--- config.mk ---
export PLATFORM = ihp-sg13g2
export DESIGN_NAME = esfa_cmd_engine
export DESIGN_NICKNAME = d
export VERILOG_FILES = /design/src/rtl/esfa_cmd_engine.sv
export SDC_FILE = /design/constraint.sdc
export NUM_CORES = 1
export LEC_CHECK = 0
export BUFFER_PORTS_ARGS = -buffer_cell sg13g2_buf_2
export CORE_MARGIN = 20
export CORE_UTILIZATION = 50
export CTS_CLUSTER_SIZE = 5
export DETAILED_ROUTE_END_ITERATION = 10
export PLACE_DENSITY_LB_ADDON = 0.05
export SLEW_MARGIN = 30
export SYNTH_ARGS = -nofsm -noshare
export SYNTH_HDL_FRONTEND = slang
export SYNTH_SLANG_ARGS = --single-unit
--- constraint.sdc ---
create_clock -name clk -period 1.65 [get_ports clk]
set_clock_uncertainty 0.05 [all_clocks]
set_input_delay 0.33 -clock clk [delete_from_list [all_inputs] [get_ports clk]]
set_output_delay 0.33 -clock clk [all_outputs]
set_load 0.03 [all_outputs]
--- src/rtl/esfa_cmd_engine.sv ---
// ESFA command engine: two-stage pipeline, tagged storage,
// metadata register and occupancy tracking.
module esfa_cmd_engine #(
  parameter int DATA_W = 8,
  parameter int DEPTH  = 16
) (
  input  logic                clk,
  input  logic                rst_n,
  input  logic                mode,
  input  logic                in_valid,
  input  logic [6*DATA_W-1:0] data_in,
  output logic                out_valid,
  output logic [6*DATA_W-1:0] data_out
);

  localparam int W     = 6 * DATA_W;
  localparam int IDX_W = (DEPTH > 1) ? $clog2(DEPTH) : 1;
  localparam int OCC_W = $clog2(DEPTH + 1);

  localparam logic [DATA_W:0] DEPTH_C =
    (DATA_W + 1)'(DEPTH);
  localparam logic [OCC_W-1:0] OCC_MAX =
    OCC_W'(DEPTH);

  // S1 pipeline register
  logic          s1_valid;
  logic          s1_mode;
  logic [W-1:0]  s1_data;

  // architectural state
  logic [DEPTH-1:0]  ent_vld;
  logic [DATA_W-1:0] ent_val [DEPTH];
  logic [OCC_W-1:0]  occ;
  logic [DATA_W-1:0] meta;

  // decoded S1 command fields
  logic              will_wr;
  logic              clr;
  logic [DATA_W-1:0] idx;
  logic [DATA_W-1:0] wval;
  logic [DATA_W-1:0] meta_in;
  logic              is_meta;
  logic [DATA_W-1:0] sel;

  logic              sel_ok;
  logic              idx_ok;
  logic [IDX_W-1:0]  sel_i;
  logic [IDX_W-1:0]  idx_i;
  logic              hit;
  logic [DATA_W-1:0] rd_val;

  logic              exec;
  logic              do_clr;
  logic              do_meta;
  logic              do_wr;
  logic [OCC_W-1:0]  occ_nxt;
  logic [W-1:0]      res;

  always_ff @(posedge clk) begin
    if (!rst_n) begin
      s1_valid <= 1'b0;
    end else begin
      s1_valid <= in_valid;
    end
  end

  always_ff @(posedge clk) begin
    if (in_valid) begin
      s1_mode <= mode;
      s1_data <= data_in;
    end
  end

  always_comb begin
    will_wr = s1_data[0];
    clr     = s1_data[1];
    idx     = s1_data[2*DATA_W-1:DATA_W];
    wval    = s1_data[3*DATA_W-1:2*DATA_W];
    meta_in = s1_data[4*DATA_W-1:3*DATA_W];
    is_meta = s1_data[4*DATA_W];
    sel     = s1_data[6*DATA_W-1:5*DATA_W];
  end

  assign sel_ok = {1'b0, sel} < DEPTH_C;
  assign idx_ok = {1'b0, idx} < DEPTH_C;
  assign sel_i  = sel[IDX_W-1:0];
  assign idx_i  = idx[IDX_W-1:0];

  // lookup sees state as it stood before this command
  assign hit    = sel_ok && ent_vld[sel_i];
  assign rd_val = hit ? ent_val[sel_i] : '0;

  assign exec    = s1_valid && s1_mode;
  assign do_clr  = exec && clr;
  assign do_meta = exec && !clr && is_meta;
  assign do_wr   = exec && !clr && !is_meta
                && will_wr && idx_ok;

  always_comb begin
    occ_nxt = occ;
    if (do_clr) begin
      occ_nxt = '0;
    end else if (do_wr && !ent_vld[idx_i]
                 && occ != OCC_MAX) begin
      occ_nxt = occ + OCC_W'(1);
    end
  end

  always_comb begin
    res = '0;
    res[0] = hit;
    res[2*DATA_W-1:DATA_W]   = rd_val;
    res[3*DATA_W-1:2*DATA_W] = DATA_W'(occ_nxt);
    res[4*DATA_W-1:3*DATA_W] = meta;
  end

  always_ff @(posedge clk) begin
    if (!rst_n) begin
      ent_vld   <= '0;
      occ       <= '0;
      meta      <= '0;
      out_valid <= 1'b0;
      data_out  <= '0;
    end else begin
      out_valid <= s1_valid;
      occ       <= occ_nxt;
      if (s1_valid) begin
        data_out <= s1_mode ? res : s1_data;
      end
      if (do_clr) begin
        ent_vld <= '0;
      end else if (do_wr) begin
        ent_vld[idx_i] <= 1'b1;
      end
      if (do_meta) begin
        meta <= meta_in;
      end
    end
  end

  // payload needs no reset; validity lives in ent_vld
  always_ff @(posedge clk) begin
    if (rst_n && do_wr) begin
      ent_val[idx_i] <= wval;
    end
  end

endmodule

Yosys cells after proc, flatten, opt, wreduce, memory -nomap -nowiden
Memory sizes are Yosys's and may differ from the RTL's. A register that Yosys moved wholly into a read port is not among the register bits.
Cells that the tools add are included.
{"block": "totals", "output_inout_bits": 49, "ram_bits": 128, "wordCells": 47, "inputBits": 52, "reg_bits": 128, "n_memories": 1}
{"memory": "ent_val", "depth": 16, "word_bits": 8, "read_ports": 1, "rd_ports_with_merged_regs": 1, "write_ports": 1, "line_no": "32", "rtl": "logic [DATA_W-1:0] ent_val [DEPTH];"}
{"block": "op_classes", "n_lt_le_gt_ge": 5, "mux": 13, "reduce_logical": 16, "addsub": 1, "bitwise_logic": 2, "eq_ne": 1}
{"op": "2-to-1 mux 48 bit", "n": 1}
{"op": "< comparator 8 x 5 -> 1 bit, second input constant", "n": 2}
{"op": "OR 16 bit", "n": 1}
{"op": "logical AND 1 bit", "n": 12}
{"op": "< comparator 4 x 5 -> 1 bit, second input constant", "n": 2}
{"op": "2-to-1 mux 5 bit", "n": 2}
{"op": "binary-select mux 1 bit (select 4 bit)", "n": 2}
{"op": "2-to-1 mux 8 bit", "n": 1}
{"op": "adder 5 x 1 -> 5 bit, second input constant", "n": 1}
{"op": "2-to-1 mux 1 bit", "n": 5}
{"op": "inequality test 5 bit, second input constant", "n": 1}
{"op": "demux 1 bit (select 4 bit)", "n": 1}
{"op": ">= comparator 4 x 1 -> 1 bit, second input constant", "n": 1}
{"op": "2-to-1 mux 4 bit", "n": 1}
{"op": "zero test 1 bit", "n": 3}
{"op": "OR reduction 2 bit", "n": 1}
{"op": "inverter 1 bit", "n": 1}

Longest topological paths before layout
Gate-level depths: netlist (run 1).
{"block": "logic_depth", "ltp_word": 10, "depth_mapped": 8, "ltp_nobuf": 6}

Worst setup path before layout (run 1)
No wires, ideal clock.
{"block": "synth_timing", "path_kind": "reg2reg", "startpoint": "reg s1_data[15]", "endpoint": "mem ent_val[1][0]", "t_arrival_ns": 1.209, "slack_ns": 0.269, "path_stages_with_launch": 8, "synth_period_minus_slack_ns": 1.381, "path_buffers": 2, "t_required_ns": 1.478, "setup_ns": 0.122, "cell_sequence": "dfrbpq_1 > or4_1 > or4_1 > buf_4 > nor3_2 > and3_1 > buf_2 > mux2_1"}
{"block": "synth_via", "elab_chain_len": 5}
{"item": "start, declared", "line_no": "28", "rtl": "logic [W-1:0] s1_data;"}
{"item": "start signal, assigned", "line_no": "70", "rtl": "s1_data <= data_in;"}
{"item": "< comparator 8 x 5 -> 1 bit", "line_no": "85", "rtl": "assign idx_ok = {1'b0, idx} < DEPTH_C;"}
{"item": "logical AND 1 bit", "line_no": "97", "rtl": "&& will_wr && idx_ok;"}
{"item": "logical AND 1 bit", "line_no": "143", "rtl": "if (rst_n && do_wr) begin"}
{"item": "2-to-1 mux 1 bit", "line_no": "143"}
{"item": "2-to-1 mux 1 bit (implied by the code)", "line_no": "144", "rtl": "ent_val[idx_i] <= wval;"}
{"item": "end, declared", "line_no": "32"}
Every way passes these cells.

Final worst setup path (run 1)
{"block": "layout_timing", "startpoint": "reg s1_data[15]", "endpoint": "mem ent_val[5][3]"}
Same word-level chain as after synthesis.

==> summary.txt, run 1 <==
GLOBAL ROUTE
-----------------------------------------------------------------------------------------------
Metal3 usage in global routing                                                            14.9%
Grt Metal2 use                                                                            19.4%
Number of antenna violations at the first check in global routing                             0
Wire length of the first global-routing pass                                           59100 um
Metal4 demand-to-capacity share in global routing                                            0%
Global routing usage summed across all routing layers                                     8.47%
Via count of the first global-routing pass                                                 8195
Overflow left after global routing                                                            0
Maximum number of pins on one net before global-route repair                                  9
Busiest metal layer after global routing                                                 Metal2

HOLD PATH
-----------------------------------------------------------------------------------------------
Hold wc startpoint                                                                   data_in[1]
Type of the most critical hold path                                                   in -> reg
Worst hold path stage count                                                                   3
Hold-critical path endpoint                                                          s1_data[1]

PLACEMENT
-----------------------------------------------------------------------------------------------
Port bufs                                                                                   100
Final weighted congestion in routability-driven placement                                 0.545
Instance area at placement                                                            24100 um2
Final HPWL from detailed placement                                                     29000 um
Cell count after placement                                                                 1245

LAYOUT
-----------------------------------------------------------------------------------------------
Fraction of final layout cells with drive strength greater than 1                         15.3%
Final nets                                                                                 1360
Antenna cell count                                                                            0
Final standard cell area without fillers                                              26900 um2
Core utilization of the finished layout                                                   65.4%
Post-route insts no fill                                                                   1310
Area growth from synthesis to layout                                                      27.4%

SETUP PATH
-----------------------------------------------------------------------------------------------
Critical path endpoint category                                                       flip-flop
Data arrival, critical path                                                             1.73 ns
Launching point of the worst reg2reg path                                           s1_data[15]
Category of cells accounting for the largest share of critical-path delay          simple AND/OR/NAND/NOR gates
Master of the slowest instance on the critical path                                sg13g2_or4_2
Critical path class                                                                  reg -> reg
Sort of element at the start of the critical path                                     flip-flop
Cell chain of the critical path                                                    or4_1, or4_2, nor3_2, nand3_1, buf_1, mux2_1
Combined buffer and inverter count along the critical path                                    1
Reg2Reg Depth                                                                                 6
Register-to-register path setup slack                                                   0.08 ns
CP peak stage delay                                                                     0.31 ns
Reg2Reg Capture Point                                                              ent_val[5][3]
Largest fanout on the critical path                                                           7
Required time reported for the critical path endpoint                                   1.80 ns

CLOCK NETWORK
-----------------------------------------------------------------------------------------------
Clock input transition at the sequential cells of the worst setup and hold paths        0.02 ns
CTS tree                                                                                  built
Clock latency reported for the late side of the worst-skew pair                         0.33 ns
Htree depth                                                                                   3
Sinks on the clock net                                                                      260
Buffers from clock root to sink, at most                                                      3
Number of gates resized after CTS                                                             0
Clock root buffer                                                                  sg13g2_buf_8
Total setup buffers inserted after CTS                                                        0
Total clock buffers created by CTS                                                           61
Number of hold buffers added after cts                                                        0

POWER
-----------------------------------------------------------------------------------------------
Leakage power figure                                                                    1080 nW
Overall power after layout                                                              17.2 mW
Cell Pwr Density                                                                     640 nW/um2
Max rail drop VDD                                                                     0.00961 V

STA
-----------------------------------------------------------------------------------------------
Worst rel slew slack                                                                      87.4%
Number of max-fanout violations in the final report                                           0
Count of pins over their slew limit                                                           0
Finish-stage setup viols                                                                      0
FMAX                                                                                  0.636 GHz
Min Clock Period, post-route                                                            1.57 ns
RSZ-0062 raised after global routing                                                        yes
Part of the cycle the worst path needs                                                    95.3%
Min Hold Slack                                                                         0.129 ns
Hold Violations, Final                                                                        0
Transition time of the tightest slew-check pin                                         0.315 ns

FLOORPLAN
-----------------------------------------------------------------------------------------------
Standard-cell row count                                                                      53
Core footprint                                                                        41100 um2
Die H                                                                                    245 um
I/O pins                                                                                    101
Well-Tap Cells                                                                                0
Die outline area                                                                      60200 um2
Die Wd                                                                                   245 um
Starting Density                                                                          51.4%

SYNTHESIS
-----------------------------------------------------------------------------------------------
Most common library cells after synthesis                                          260 x sg13g2_dfrbpq_1, 189 x sg13g2_mux2_1, 68 x sg13g2_nor2_1
Yosys top cell area share                                                                 60.4%
Cell area after synthesis                                                             21100 um2
Mean instance size in the synthesized netlist                                          24.5 um2
Library cell with the largest summed area after synthesis                          sg13g2_dfrbpq_1
Most instantiated library cell after synthesis                                     sg13g2_dfrbpq_1
Number of storage elements in the synthesis netlist                                         260
Post-synthesis cell type count                                                               31
Dominant cells by area after synthesis                                             sg13g2_dfrbpq_1 60%, sg13g2_mux2_1 16%, sg13g2_mux4_1 8.0%, sg13g2_nor2_1 2.3%, sg13g2_buf_1 2.3%
Main synth FF type                                                                 sg13g2_dfrbpq_1
Share of synthesized area occupied by flip-flops and latches                              60.4%
Cell count after synthesis                                                                  860
Number of warnings issued by yosys                                                            1

DETAILED ROUTING
-----------------------------------------------------------------------------------------------
Average wire length per cell after detail routing                                       29.2 um
Wire length reported by the detailed router                                            38300 um
Remaining routing DRC violations                                                              0
Number of DRC markers after the initial detailed-route iteration                            281
DRT antenna net count                                                                         0
Number of detailed-route iterations in the first pass                                         4
Count of vias placed by the detailed router                                                7344
Via-to-Cell Ratio                                                                          5.61

STATUS
-----------------------------------------------------------------------------------------------
Status                                                                                completed

RUN
-----------------------------------------------------------------------------------------------
Max cap viols                                                                                 0

-- cells in the final DEF (no fill, tap or decap), types with 7 or more instances in the layout --
cell type        netlist  routed
sg13g2_nor2_1         68      68
sg13g2_nor3_1         14      14
sg13g2_a21oi_1        32      32
sg13g2_mux4_1         44      44
sg13g2_inv_1           7       7
sg13g2_mux2_1        189     189
sg13g2_buf_8           1      13
sg13g2_o21ai_1        17      17
sg13g2_tiehi           1     260
sg13g2_buf_2          16     121
sg13g2_a22oi_1        40      40
sg13g2_buf_16          0      56
sg13g2_buf_1          66      86
sg13g2_nand2b_1       28      28
sg13g2_dfrbpq_1      260     260
sg13g2_nor2b_1         7       7
sg13g2_nand3_1        13      13
sg13g2_nand2_1        20      20
-- registers in the layout, summed over array words and instances (netlist names), named ones only --
signal	count
s1_data	48
out_valid	1
meta	8
s1_valid	1
s1_mode	1
data_out	48
occ	5
ent_val	128
ent_vld	16
-- through the flow --
stage | worst slack, ns | TNS (ns)
after floorplan | 0.269 | 0
after global placement | 0.0579 | 0
after detailed placement | 0.0726 | 0
after CTS | 0.0461 | 0
after global routing | -0.00224 | -0.00396
final | 0.0774 | 0
-- where the power goes --
part           total [mW]  switching [mW]  internal (mW)
clock                7.43            2.15           5.28
sequential           8.88           0.139           8.74
combinational       0.871           0.407          0.464
total                17.2            2.70           14.5
-- layout make-up --
cell class              count  area (um2)
tie cells                 260        1890
fillers                  1863       14200
repair buffers            214        1860
multi-input cells         504        7590
inverters                   7        38.1
clock buffers              65        2750
flip-flops and latches    260       12700
-- layer usage --
| metal | vias to the layer above | part of all wire [%] | wire (um) |
|---|---|---|---|
| Metal1 | 3979 | - | - |
| Metal2 | 3322 | 50 | 19200 |
| Metal3 | 43 | 49 | 18600 |
| Metal4 | 0 | 1.1 | 410 |
| Metal5 | - | 0 | 0 |
-- worst min-delay path: cells and delay by family --
family	cells	cell delay [ns]
compound gates	1	0.04
buf+inv	1	0.06
simple gates	1	0.04
-- kinds of logic after synthesis --
kind of cell / Yosys count / share of synthesized area, %
XOR/XNOR: 4 / 0.275
multiplexers: 233 / 24.2
AO/OA/AOI/OAI: 91 / 4.29
flip-flops: 260 / 60.4
other: 1 / 0.0344
AND/OR/NAND/NOR: 176 / 7.19
buffers and inverters: 95 / 3.60
-- worst max path at each step --
stage | slack (ns) | from | to | depth (start not counted)
2_1_floorplan | 0.27 | s1_data[15] | ent_val[1][0] | 7
3_3_place_gp | 0.06 | s1_data[15] | ent_val[10][2] | 6
3_5_place_dp | 0.07 | s1_data[15] | ent_val[10][2] | 6
4_1_cts | 0.05 | s1_data[15] | ent_val[10][2] | 6
5_1_grt | -0.002 | s1_data[15] | data_out[17] | 6
6_report | 0.08 | s1_data[15] | ent_val[5][3] | 6
Note: power is estimated with default switching activity, not from simulation.
==> run 2, diff against run 1 <==
--- a/config.mk
+++ b/config.mk
@@ -5,8 +5,9 @@
 export SDC_FILE = /design/constraint.sdc
 export NUM_CORES = 1
 export LEC_CHECK = 0
+export ABC_AREA = 1
 export BUFFER_PORTS_ARGS = -buffer_cell sg13g2_buf_2
-export CORE_MARGIN = 20
+export CORE_MARGIN = 17
 export CORE_UTILIZATION = 50
 export CTS_CLUSTER_SIZE = 5
 export DETAILED_ROUTE_END_ITERATION = 10
==> run 2 against run 1 <==
Effect of this change:
- global-route usage is 1.5 points higher
- routed wire length is 16% higher
- hold slack worse by 0.012 ns
- clock-buffer cell count stayed put
==> summary.txt, run 2 <==
DETAILED ROUTING
-----------------------------------------------------------------------------------------------
Average wire length per cell after detail routing                                       25.0 um   -14%
Remaining routing DRC violations                                                              0   unchanged
DRT antenna net count                                                                         0   unchanged
Metal3 wire length                                                                     19700 um   +5.8%
Number of detailed-route iterations in the first pass                                         5   +1
Wire length reported by the detailed router                                            44200 um   +16%
Count of vias placed by the detailed router                                                9807   +34%
Wl on Metal2                                                                           23300 um   +21%
Via-to-Cell Ratio                                                                          5.55   -1.1%
Detail Route Metal4 WL                                                                  1140 um   +180%
Number of DRC markers after the initial detailed-route iteration                            496   +77%

LAYOUT
-----------------------------------------------------------------------------------------------
Filler cells                                                                               2125   +14%
Most common cell after layout, fill and taps aside                                 sg13g2_tiehi
Fraction of final layout cells with drive strength greater than 1                         13.4%   -1.9 points
Register with the most flip-flops                                                       ent_val
Post-route insts no fill                                                                   1768   +35%
Number of flip-flops in the largest register                                                128   unchanged
Area of the multi-input gates                                                          7180 um2   -5.4%
Area growth from synthesis to layout                                                      28.8%
Final nets                                                                                 1818   +34%
Antenna cell count                                                                            0   unchanged
Regs by FF count                                                                   ent_val x128, data_out x48, s1_data x48
Commonest cells after routing, fill and taps aside                                 260 x sg13g2_tiehi, 259 x sg13g2_dfrbpq_1, 247 x sg13g2_o21ai_1
Area of all sequential standard cells                                                 12700 um2   about the same

FLOORPLAN
-----------------------------------------------------------------------------------------------
I/O pins                                                                                    101   unchanged
Die Wd                                                                                   241 um   -1.7%
Die outline area                                                                      58200 um2   -3.4%
Well-Tap Cells                                                                                0   unchanged
Standard-cell row count                                                                      54   +1.9%
Starting Density                                                                          50.8%   -0.53 points
Core footprint                                                                        42200 um2   +2.8%
Die H                                                                                    241 um   -1.7%

HOLD PATH
-----------------------------------------------------------------------------------------------
Hold-critical path endpoint                                                         s1_data[10]
Hold wc startpoint                                                                  data_in[10]
Worst hold path stage count                                                                   3   unchanged
Type of the most critical hold path                                                   in -> reg

POWER
-----------------------------------------------------------------------------------------------
Cell Pwr Density                                                                     623 nW/um2   -2.5%
Overall power after layout                                                              17.2 mW   +0.32%
Leakage power figure                                                                    1080 nW   -0.18%
Max rail drop VDD                                                                      0.0221 V   +130%

SYNTHESIS
-----------------------------------------------------------------------------------------------
Most common library cells after synthesis                                          260 x sg13g2_dfrbpq_1, 247 x sg13g2_o21ai_1, 190 x sg13g2_nand2_1
Cell count after synthesis                                                                 1273   +48%
Cell area after synthesis                                                             21500 um2   +1.8%
Number of storage elements in the synthesis netlist                                         260   unchanged
Yosys top cell area share                                                                 59.4%   -1.1 points
Main synth FF type                                                                 sg13g2_dfrbpq_1
Library cell with the largest summed area after synthesis                          sg13g2_dfrbpq_1
Number of warnings issued by yosys                                                            1   unchanged
Share of synthesized area occupied by flip-flops and latches                              59.4%   -1.1 points
Post-synthesis cell type count                                                               29   -6.5%
Most instantiated library cell after synthesis                                     sg13g2_dfrbpq_1
Dominant cells by area after synthesis                                             sg13g2_dfrbpq_1 59%, sg13g2_o21ai_1 10%, sg13g2_nand2_1 6.4%, sg13g2_a21oi_1 4.6%, sg13g2_nand3_1 3.1%
Mean instance size in the synthesized netlist                                          16.9 um2   -31%

CLOCK NETWORK
-----------------------------------------------------------------------------------------------
Htree depth                                                                                   3   unchanged
Clock root buffer                                                                  sg13g2_buf_8
Clock input transition at the sequential cells of the worst setup and hold paths        0.02 ns   about the same
Sinks on the clock net                                                                      260   unchanged
Buffers from clock root to sink, at most                                                      3   unchanged
CTS tree                                                                                  built
Total clock buffers created by CTS                                                           61   unchanged
Number of hold buffers added after cts                                                        0   unchanged
Clock latency reported for the late side of the worst-skew pair                         0.33 ns   about the same

RUN
-----------------------------------------------------------------------------------------------
Max cap viols                                                                                 0   unchanged

GLOBAL ROUTE
-----------------------------------------------------------------------------------------------
Overflow left after global routing                                                            0   unchanged
Global routing usage summed across all routing layers                                     9.93%   +1.5 points
Via count of the first global-routing pass                                                 9920   +21%
Number of antenna violations at the first check in global routing                             0   unchanged
Maximum number of pins on one net before global-route repair                                  9   unchanged
Wire length of the first global-routing pass                                           67800 um   +15%

SETUP PATH
-----------------------------------------------------------------------------------------------
Reg2Reg Capture Point                                                              data_out[14]
Top cell by count, worst path                                                      sg13g2_o21ai_1
Critical path endpoint category                                                       flip-flop
Sort of element at the start of the critical path                                     flip-flop
Reg2Reg Depth                                                                                10   +4
Required time reported for the critical path endpoint                                   1.79 ns   about the same
Cell chain of the critical path                                                    inv_2, buf_8, buf_2, buf_2, nor2_1, o21ai_1, o21ai_1, a21oi_1, nand2b_1, o21ai_1
CP peak stage delay                                                                     0.25 ns   -0.06 ns
Register-to-register path setup slack                                                   0.12 ns   +0.04 ns
Master of the slowest instance on the critical path                                sg13g2_dfrbpq_2
Critical path class                                                                  reg -> reg
Largest fanout on the critical path                                                           8   +1
Data arrival, critical path                                                             1.67 ns   -0.06 ns

STA
-----------------------------------------------------------------------------------------------
Setup TNS                                                                                  0 ns   unchanged
RSZ-0062 raised after global routing                                                         no
Worst rel slew slack                                                                      90.2%   +2.8 points
FMAX                                                                                  0.653 GHz   +2.7%
Hold Violations, Final                                                                        0   unchanged
Transition time of the tightest slew-check pin                                         0.245 ns   -0.0698 ns
Number of max-fanout violations in the final report                                           0   unchanged
Count of pins over their slew limit                                                           0   unchanged
Min Clock Period, post-route                                                            1.53 ns   -0.0419 ns
Part of the cycle the worst path needs                                                    92.8%   -2.5 points
Finish-stage setup viols                                                                      0   unchanged

PLACEMENT
-----------------------------------------------------------------------------------------------
Final HPWL from detailed placement                                                     34100 um   +18%
Cell count after placement                                                                 1701   +37%
Port bufs                                                                                   100   unchanged
Final weighted congestion in routability-driven placement                                 0.469   -14%

STATUS
-----------------------------------------------------------------------------------------------
Status                                                                                completed

[run 2: kinds of logic after synthesis]
kind of cell / after synthesis / synth area share (%)
AND/OR/NAND/NOR: 352 / 13.0
XOR/XNOR: 1 / 0.0676
AO/OA/AOI/OAI: 411 / 17.9
buffers and inverters: 219 / 7.18
multiplexers: 29 / 2.45
flip-flops: 260 / 59.4
other: 1 / 0.0338
[run 2: worst max path at each step]
stage | from | end | slack, ns
final | flip-flop | data_out[14] | 0.12
after global routing | flip-flop | data_out[14] | 0.006
after CTS | flip-flop | data_out[14] | 0.03
after detailed placement | flip-flop | data_out[14] | -0.18
after global placement | flip-flop | data_out[14] | 0.04
after floorplan | s1_data[9] | data_out[19] | 0.33
[run 2: power by group]
group / internal (mW) / switching (mW)
logic: 0.307 / 0.608
registers: 8.73 / 0.0913
clock network: 5.28 / 2.22
total: 14.3 / 2.91
[run 2: per-layer routing]
layer   up-vias  part of all wire (%)  GRT usage [%]
Metal1     5212                     -              -
Metal2     4413                    53           24.2
Metal3      180                    45           16.3
Metal4        2                   2.6         0.0449
Metal5        -                 0.097              0
[run 2: what timing repair did]
item	4_1_cts	5_1_grt
pin swaps	0	2
endpoints found under the setup margin	8	44
setup buffers	0	2
gates resized for setup	3	2
[run 2: area by class of cell]
| cell class | count | share of cell area [%] |
|---|---|---|
| Timing Repair Buffer | 274 | 8.82 |
| Tie cell | 260 | 6.82 |
| Inverter | 116 | 2.36 |
| Multi-Input combinational cell | 793 | 26.0 |
| Clock buffer | 65 | 9.95 |
| Sequential cell | 260 | 46.1 |
[run 2: worst max-delay path, delay by kind of cell (launching register included)]
kind,cells,cell delay (ns)
flip-flops,1,0.25
AND/OR/NAND/NOR,2,0.18
AO/OA/AOI/OAI,4,0.39
buffers and inverters,4,0.53
[run 2: per-stage QoR]
stage                     setup slack (ns)  hold WS (ns)  util [%]  area [um2]
final                                0.119         0.116      65.5       27600
after global routing               0.00620        0.0902      65.5       27600
after CTS                           0.0321        0.0930      65.4       27600
after detailed placement            -0.176         0.227      58.9       24900
after global placement              0.0439         0.225      58.9       24900
after floorplan                      0.331         0.215         -       23300
==> run 3, diff against run 2 <==
--- a/config.mk
+++ b/config.mk
@@ -8,7 +8,7 @@
 export ABC_AREA = 1
 export BUFFER_PORTS_ARGS = -buffer_cell sg13g2_buf_2
 export CORE_MARGIN = 17
-export CORE_UTILIZATION = 50
+export CORE_UTILIZATION = 55
 export CTS_CLUSTER_SIZE = 5
 export DETAILED_ROUTE_END_ITERATION = 10
 export PLACE_DENSITY_LB_ADDON = 0.05
==> run 3 against run 2 <==
Effect of this change:
- clock-buffer cell count unchanged
- die area decreased by 7.8%
- combinational power fell by 1%
- largest power group unchanged
- design area shrank 0.18%
- clock power is 0.5% lower
- flip-flop and latch count unchanged
- maximum frequency up 0.83%
- first-iteration DRC count up 8.7%
- power fell by 0.25%
- largest cell class unchanged
- sequential power about the same
- utilization up 7.3 points
- routed wire length shrank 0.64%
==> summary.txt, run 3 (synthesis gave the netlist of run 2 again) <==
CLOCK NETWORK
-----------------------------------------------------------------------------------------------
Buffers from clock root to sink, at most                                                      3   unchanged
CTS tree                                                                                  built
Htree depth                                                                                   3   unchanged
Sinks on the clock net                                                                      260   unchanged
Total clock buffers created by CTS                                                           61   unchanged
Number of hold buffers added after cts                                                        0   unchanged
Clock root buffer                                                                  sg13g2_buf_8
Clock input transition at the sequential cells of the worst setup and hold paths        0.02 ns   about the same
Clock latency reported for the late side of the worst-skew pair                         0.33 ns   about the same

GLOBAL ROUTE
-----------------------------------------------------------------------------------------------
Via count of the first global-routing pass                                                10000   +1.0%
Overflow left after global routing                                                            0   unchanged
Maximum number of pins on one net before global-route repair                                  9   unchanged
Number of antenna violations at the first check in global routing                             0   unchanged
Global routing usage summed across all routing layers                                     10.7%   +0.76 points
Wire length of the first global-routing pass                                           68200 um   +0.61%

STA
-----------------------------------------------------------------------------------------------
Transition time of the tightest slew-check pin                                         0.297 ns   +0.0522 ns
Hold Violations, Final                                                                        0   unchanged
Count of pins over their slew limit                                                           0   unchanged
Part of the cycle the worst path needs                                                    92.0%   -0.76 points
Finish-stage setup viols                                                                      0   unchanged
Setup TNS                                                                                  0 ns   unchanged
Min Clock Period, post-route                                                            1.52 ns   -0.0125 ns
RSZ-0062 raised after global routing                                                         no
FMAX                                                                                  0.659 GHz   +0.83%
Min Hold Slack                                                                         0.116 ns   -0.000388 ns
Worst rel slew slack                                                                      88.1%   -2.1 points
Number of max-fanout violations in the final report                                           0   unchanged

DETAILED ROUTING
-----------------------------------------------------------------------------------------------
Metal3 wire length                                                                     19600 um   -0.58%
Number of DRC markers after the initial detailed-route iteration                            539   +8.7%
Number of detailed-route iterations in the first pass                                         5   unchanged
Wire length reported by the detailed router                                            43900 um   -0.64%
Detail Route Metal4 WL                                                                  1390 um   +21%
Via-to-Cell Ratio                                                                          5.62   +1.3%
Count of vias placed by the detailed router                                                9946   +1.4%
Average wire length per cell after detail routing                                       24.8 um   -0.76%
Remaining routing DRC violations                                                              0   unchanged
DRT antenna net count                                                                         0   unchanged
Wl on Metal2                                                                           22900 um   -1.7%

SETUP PATH
-----------------------------------------------------------------------------------------------
Master of the slowest instance on the critical path                                sg13g2_dfrbpq_1
Sort of element at the start of the critical path                                     flip-flop
Reg2Reg Capture Point                                                              data_out[12]
Cell chain of the critical path                                                    inv_1, a21oi_1, o21ai_1, a21oi_1, or3_1, nand3_1, buf_1, a21o_1, o21ai_1
Largest fanout on the critical path                                                           6   -2
CP peak stage delay                                                                     0.27 ns   +0.02 ns
Critical path class                                                                  reg -> reg
Required time reported for the critical path endpoint                                   1.79 ns   about the same
Data arrival, critical path                                                             1.66 ns   about the same
Combined buffer and inverter count along the critical path                                    2   -2
Category of cells accounting for the largest share of critical-path delay          compound AO/OA/AOI/OAI gates
Reg2Reg Depth                                                                                 9   -1
Register-to-register path setup slack                                                   0.13 ns   about the same
Critical path endpoint category                                                       flip-flop
Launching point of the worst reg2reg path                                           s1_data[40]

FLOORPLAN
-----------------------------------------------------------------------------------------------
Die outline area                                                                      53600 um2   -7.8%
Standard-cell row count                                                                      51   -5.6%
I/O pins                                                                                    101   unchanged
Die H                                                                                    232 um   -4.0%
Core footprint                                                                        37900 um2   -10%
Die Wd                                                                                   232 um   -4.0%
Starting Density                                                                          56.6%   +5.7 points
Well-Tap Cells                                                                                0   unchanged

HOLD PATH
-----------------------------------------------------------------------------------------------
Worst hold path stage count                                                                   3   unchanged
Hold-critical path endpoint                                                         s1_data[10]
Type of the most critical hold path                                                   in -> reg
Hold wc startpoint                                                                  data_in[10]

LAYOUT
-----------------------------------------------------------------------------------------------
Filler cells                                                                               1703   -20%
Final nets                                                                                 1820   +0.11%
Number of flip-flops in the largest register                                                128   unchanged
Antenna cell count                                                                            0   unchanged
Register with the most flip-flops                                                       ent_val
Area growth from synthesis to layout                                                      28.6%
Fraction of final layout cells with drive strength greater than 1                         12.8%   -0.58 points
Commonest cells after routing, fill and taps aside                                 260 x sg13g2_dfrbpq_1, 260 x sg13g2_tiehi, 247 x sg13g2_o21ai_1
Regs by FF count                                                                   ent_val x128, data_out x48, s1_data x48
Final standard cell area without fillers                                              27600 um2   -0.18%

RUN
-----------------------------------------------------------------------------------------------
Max cap viols                                                                                 0   unchanged

STATUS
-----------------------------------------------------------------------------------------------
Status                                                                                completed

PLACEMENT
-----------------------------------------------------------------------------------------------
Final weighted congestion in routability-driven placement                                 0.499   +6.4%
Port bufs                                                                                   100   unchanged
Final HPWL from detailed placement                                                     33500 um   -1.8%
Instance area at placement                                                            24700 um2   -0.80%

POWER
-----------------------------------------------------------------------------------------------
Max rail drop VDD                                                                      0.0105 V   -53%
Cell Pwr Density                                                                     623 nW/um2   about the same
Net switching fraction of the power                                                       16.8%   -0.12 points
Logic gate share of total power                                                            5.3%   about the same
Sequential fraction of design power                                                       51.3%   about the same
Switching power                                                                         2.89 mW   -0.97%
Portion of total power attributed to the clock network                                    43.4%   about the same
Leakage power figure                                                                     831 nW   -23%
Internal power consumption                                                              14.3 mW   -0.10%

[run 3: cell count changes in the layout (fill, tap and decap cells not counted)]
cell	delta
sg13g2_buf_2	-8
sg13g2_buf_4	+5
sg13g2_inv_1	+1
sg13g2_buf_1	+10
sg13g2_buf_8	-5
sg13g2_dfrbpq_2	-1
sg13g2_inv_2	-1
sg13g2_dfrbpq_1	+1
[run 3: repair_timing]
action                     4_1_cts  5_1_grt
setup buffers                    0       16
resized for setup                0        7
setup endpoints to repair        1      103
pin swaps                        1        8
[run 3: power by group through the flow]
stage,clock [mW],sequential [mW],combinational [mW]
detailed placement,0,8.89,0.877
global route,7.74,8.84,1.00
global placement,0,8.88,0.870
CTS,7.49,8.83,0.886
finish,7.46,8.82,0.904
floorplan,0,8.88,0.530
[run 3: stage by stage]
stage / setup WS (ns) / total power [mW] / std cells / util, %
2_1_floorplan: 0.331 / 9.41 / 1532 / -
3_3_place_gp: 0.0518 / 9.75 / 1689 / 65.0
3_5_place_dp: 0.00766 / 9.76 / 1689 / 65.0
4_1_cts: 0.000261 / 17.2 / 1754 / 72.3
5_1_grt: 0.000438 / 17.6 / 1770 / 72.7
6_report: 0.132 / 17.2 / 1770 / 72.7
[run 3: worst reg2reg max path, stage delays in order (launching register included)]
cell and delay [ns]:
sg13g2_dfrbpq_1 0.27, sg13g2_inv_1 0.16, sg13g2_a21oi_1 0.10, sg13g2_o21ai_1 0.06, sg13g2_a21oi_1 0.13, sg13g2_or3_1 0.11, sg13g2_nand3_1 0.08, sg13g2_buf_1 0.17
sg13g2_a21o_1 0.18, sg13g2_o21ai_1 0.06
[run 3: how the worst max path moves through the flow]
| stage | startpoint | to | slack (ns) | cells past startpoint |
|---|---|---|---|---|
| CTS | s1_data[32] | ent_val[4][3] | 0.0003 | 8 |
| global placement | s1_data[32] | ent_val[4][5] | 0.05 | 8 |
| global route | flip-flop | data_out[10] | 0.0004 | 8 |
| detailed placement | s1_data[32] | ent_val[4][3] | 0.008 | 8 |
| finish | s1_data[40] | data_out[12] | 0.13 | 9 |
| floorplan | s1_data[9] | data_out[19] | 0.33 | 15 |
[run 3: area by class of cell]
type | count | area, um2 | share of cell area (%)
Sequential cell | 260 | 12700 | 46.1
Multi-Input combinational cell | 793 | 7180 | 26.0
Clock buffer | 65 | 2750 | 9.97
Timing Repair Buffer | 276 | 2390 | 8.67
Tie cell | 260 | 1890 | 6.84
Inverter | 116 | 650 | 2.35
[run 3: layer usage]
metal   GRT usage, %  vias to the layer above  share of wire (%)
Metal5             0                        -              0.055
Metal3          17.3                      243                 45
Metal2          26.5                     4484                 52
Metal4        0.0567                        5                3.2
Metal1             -                     5214                  -
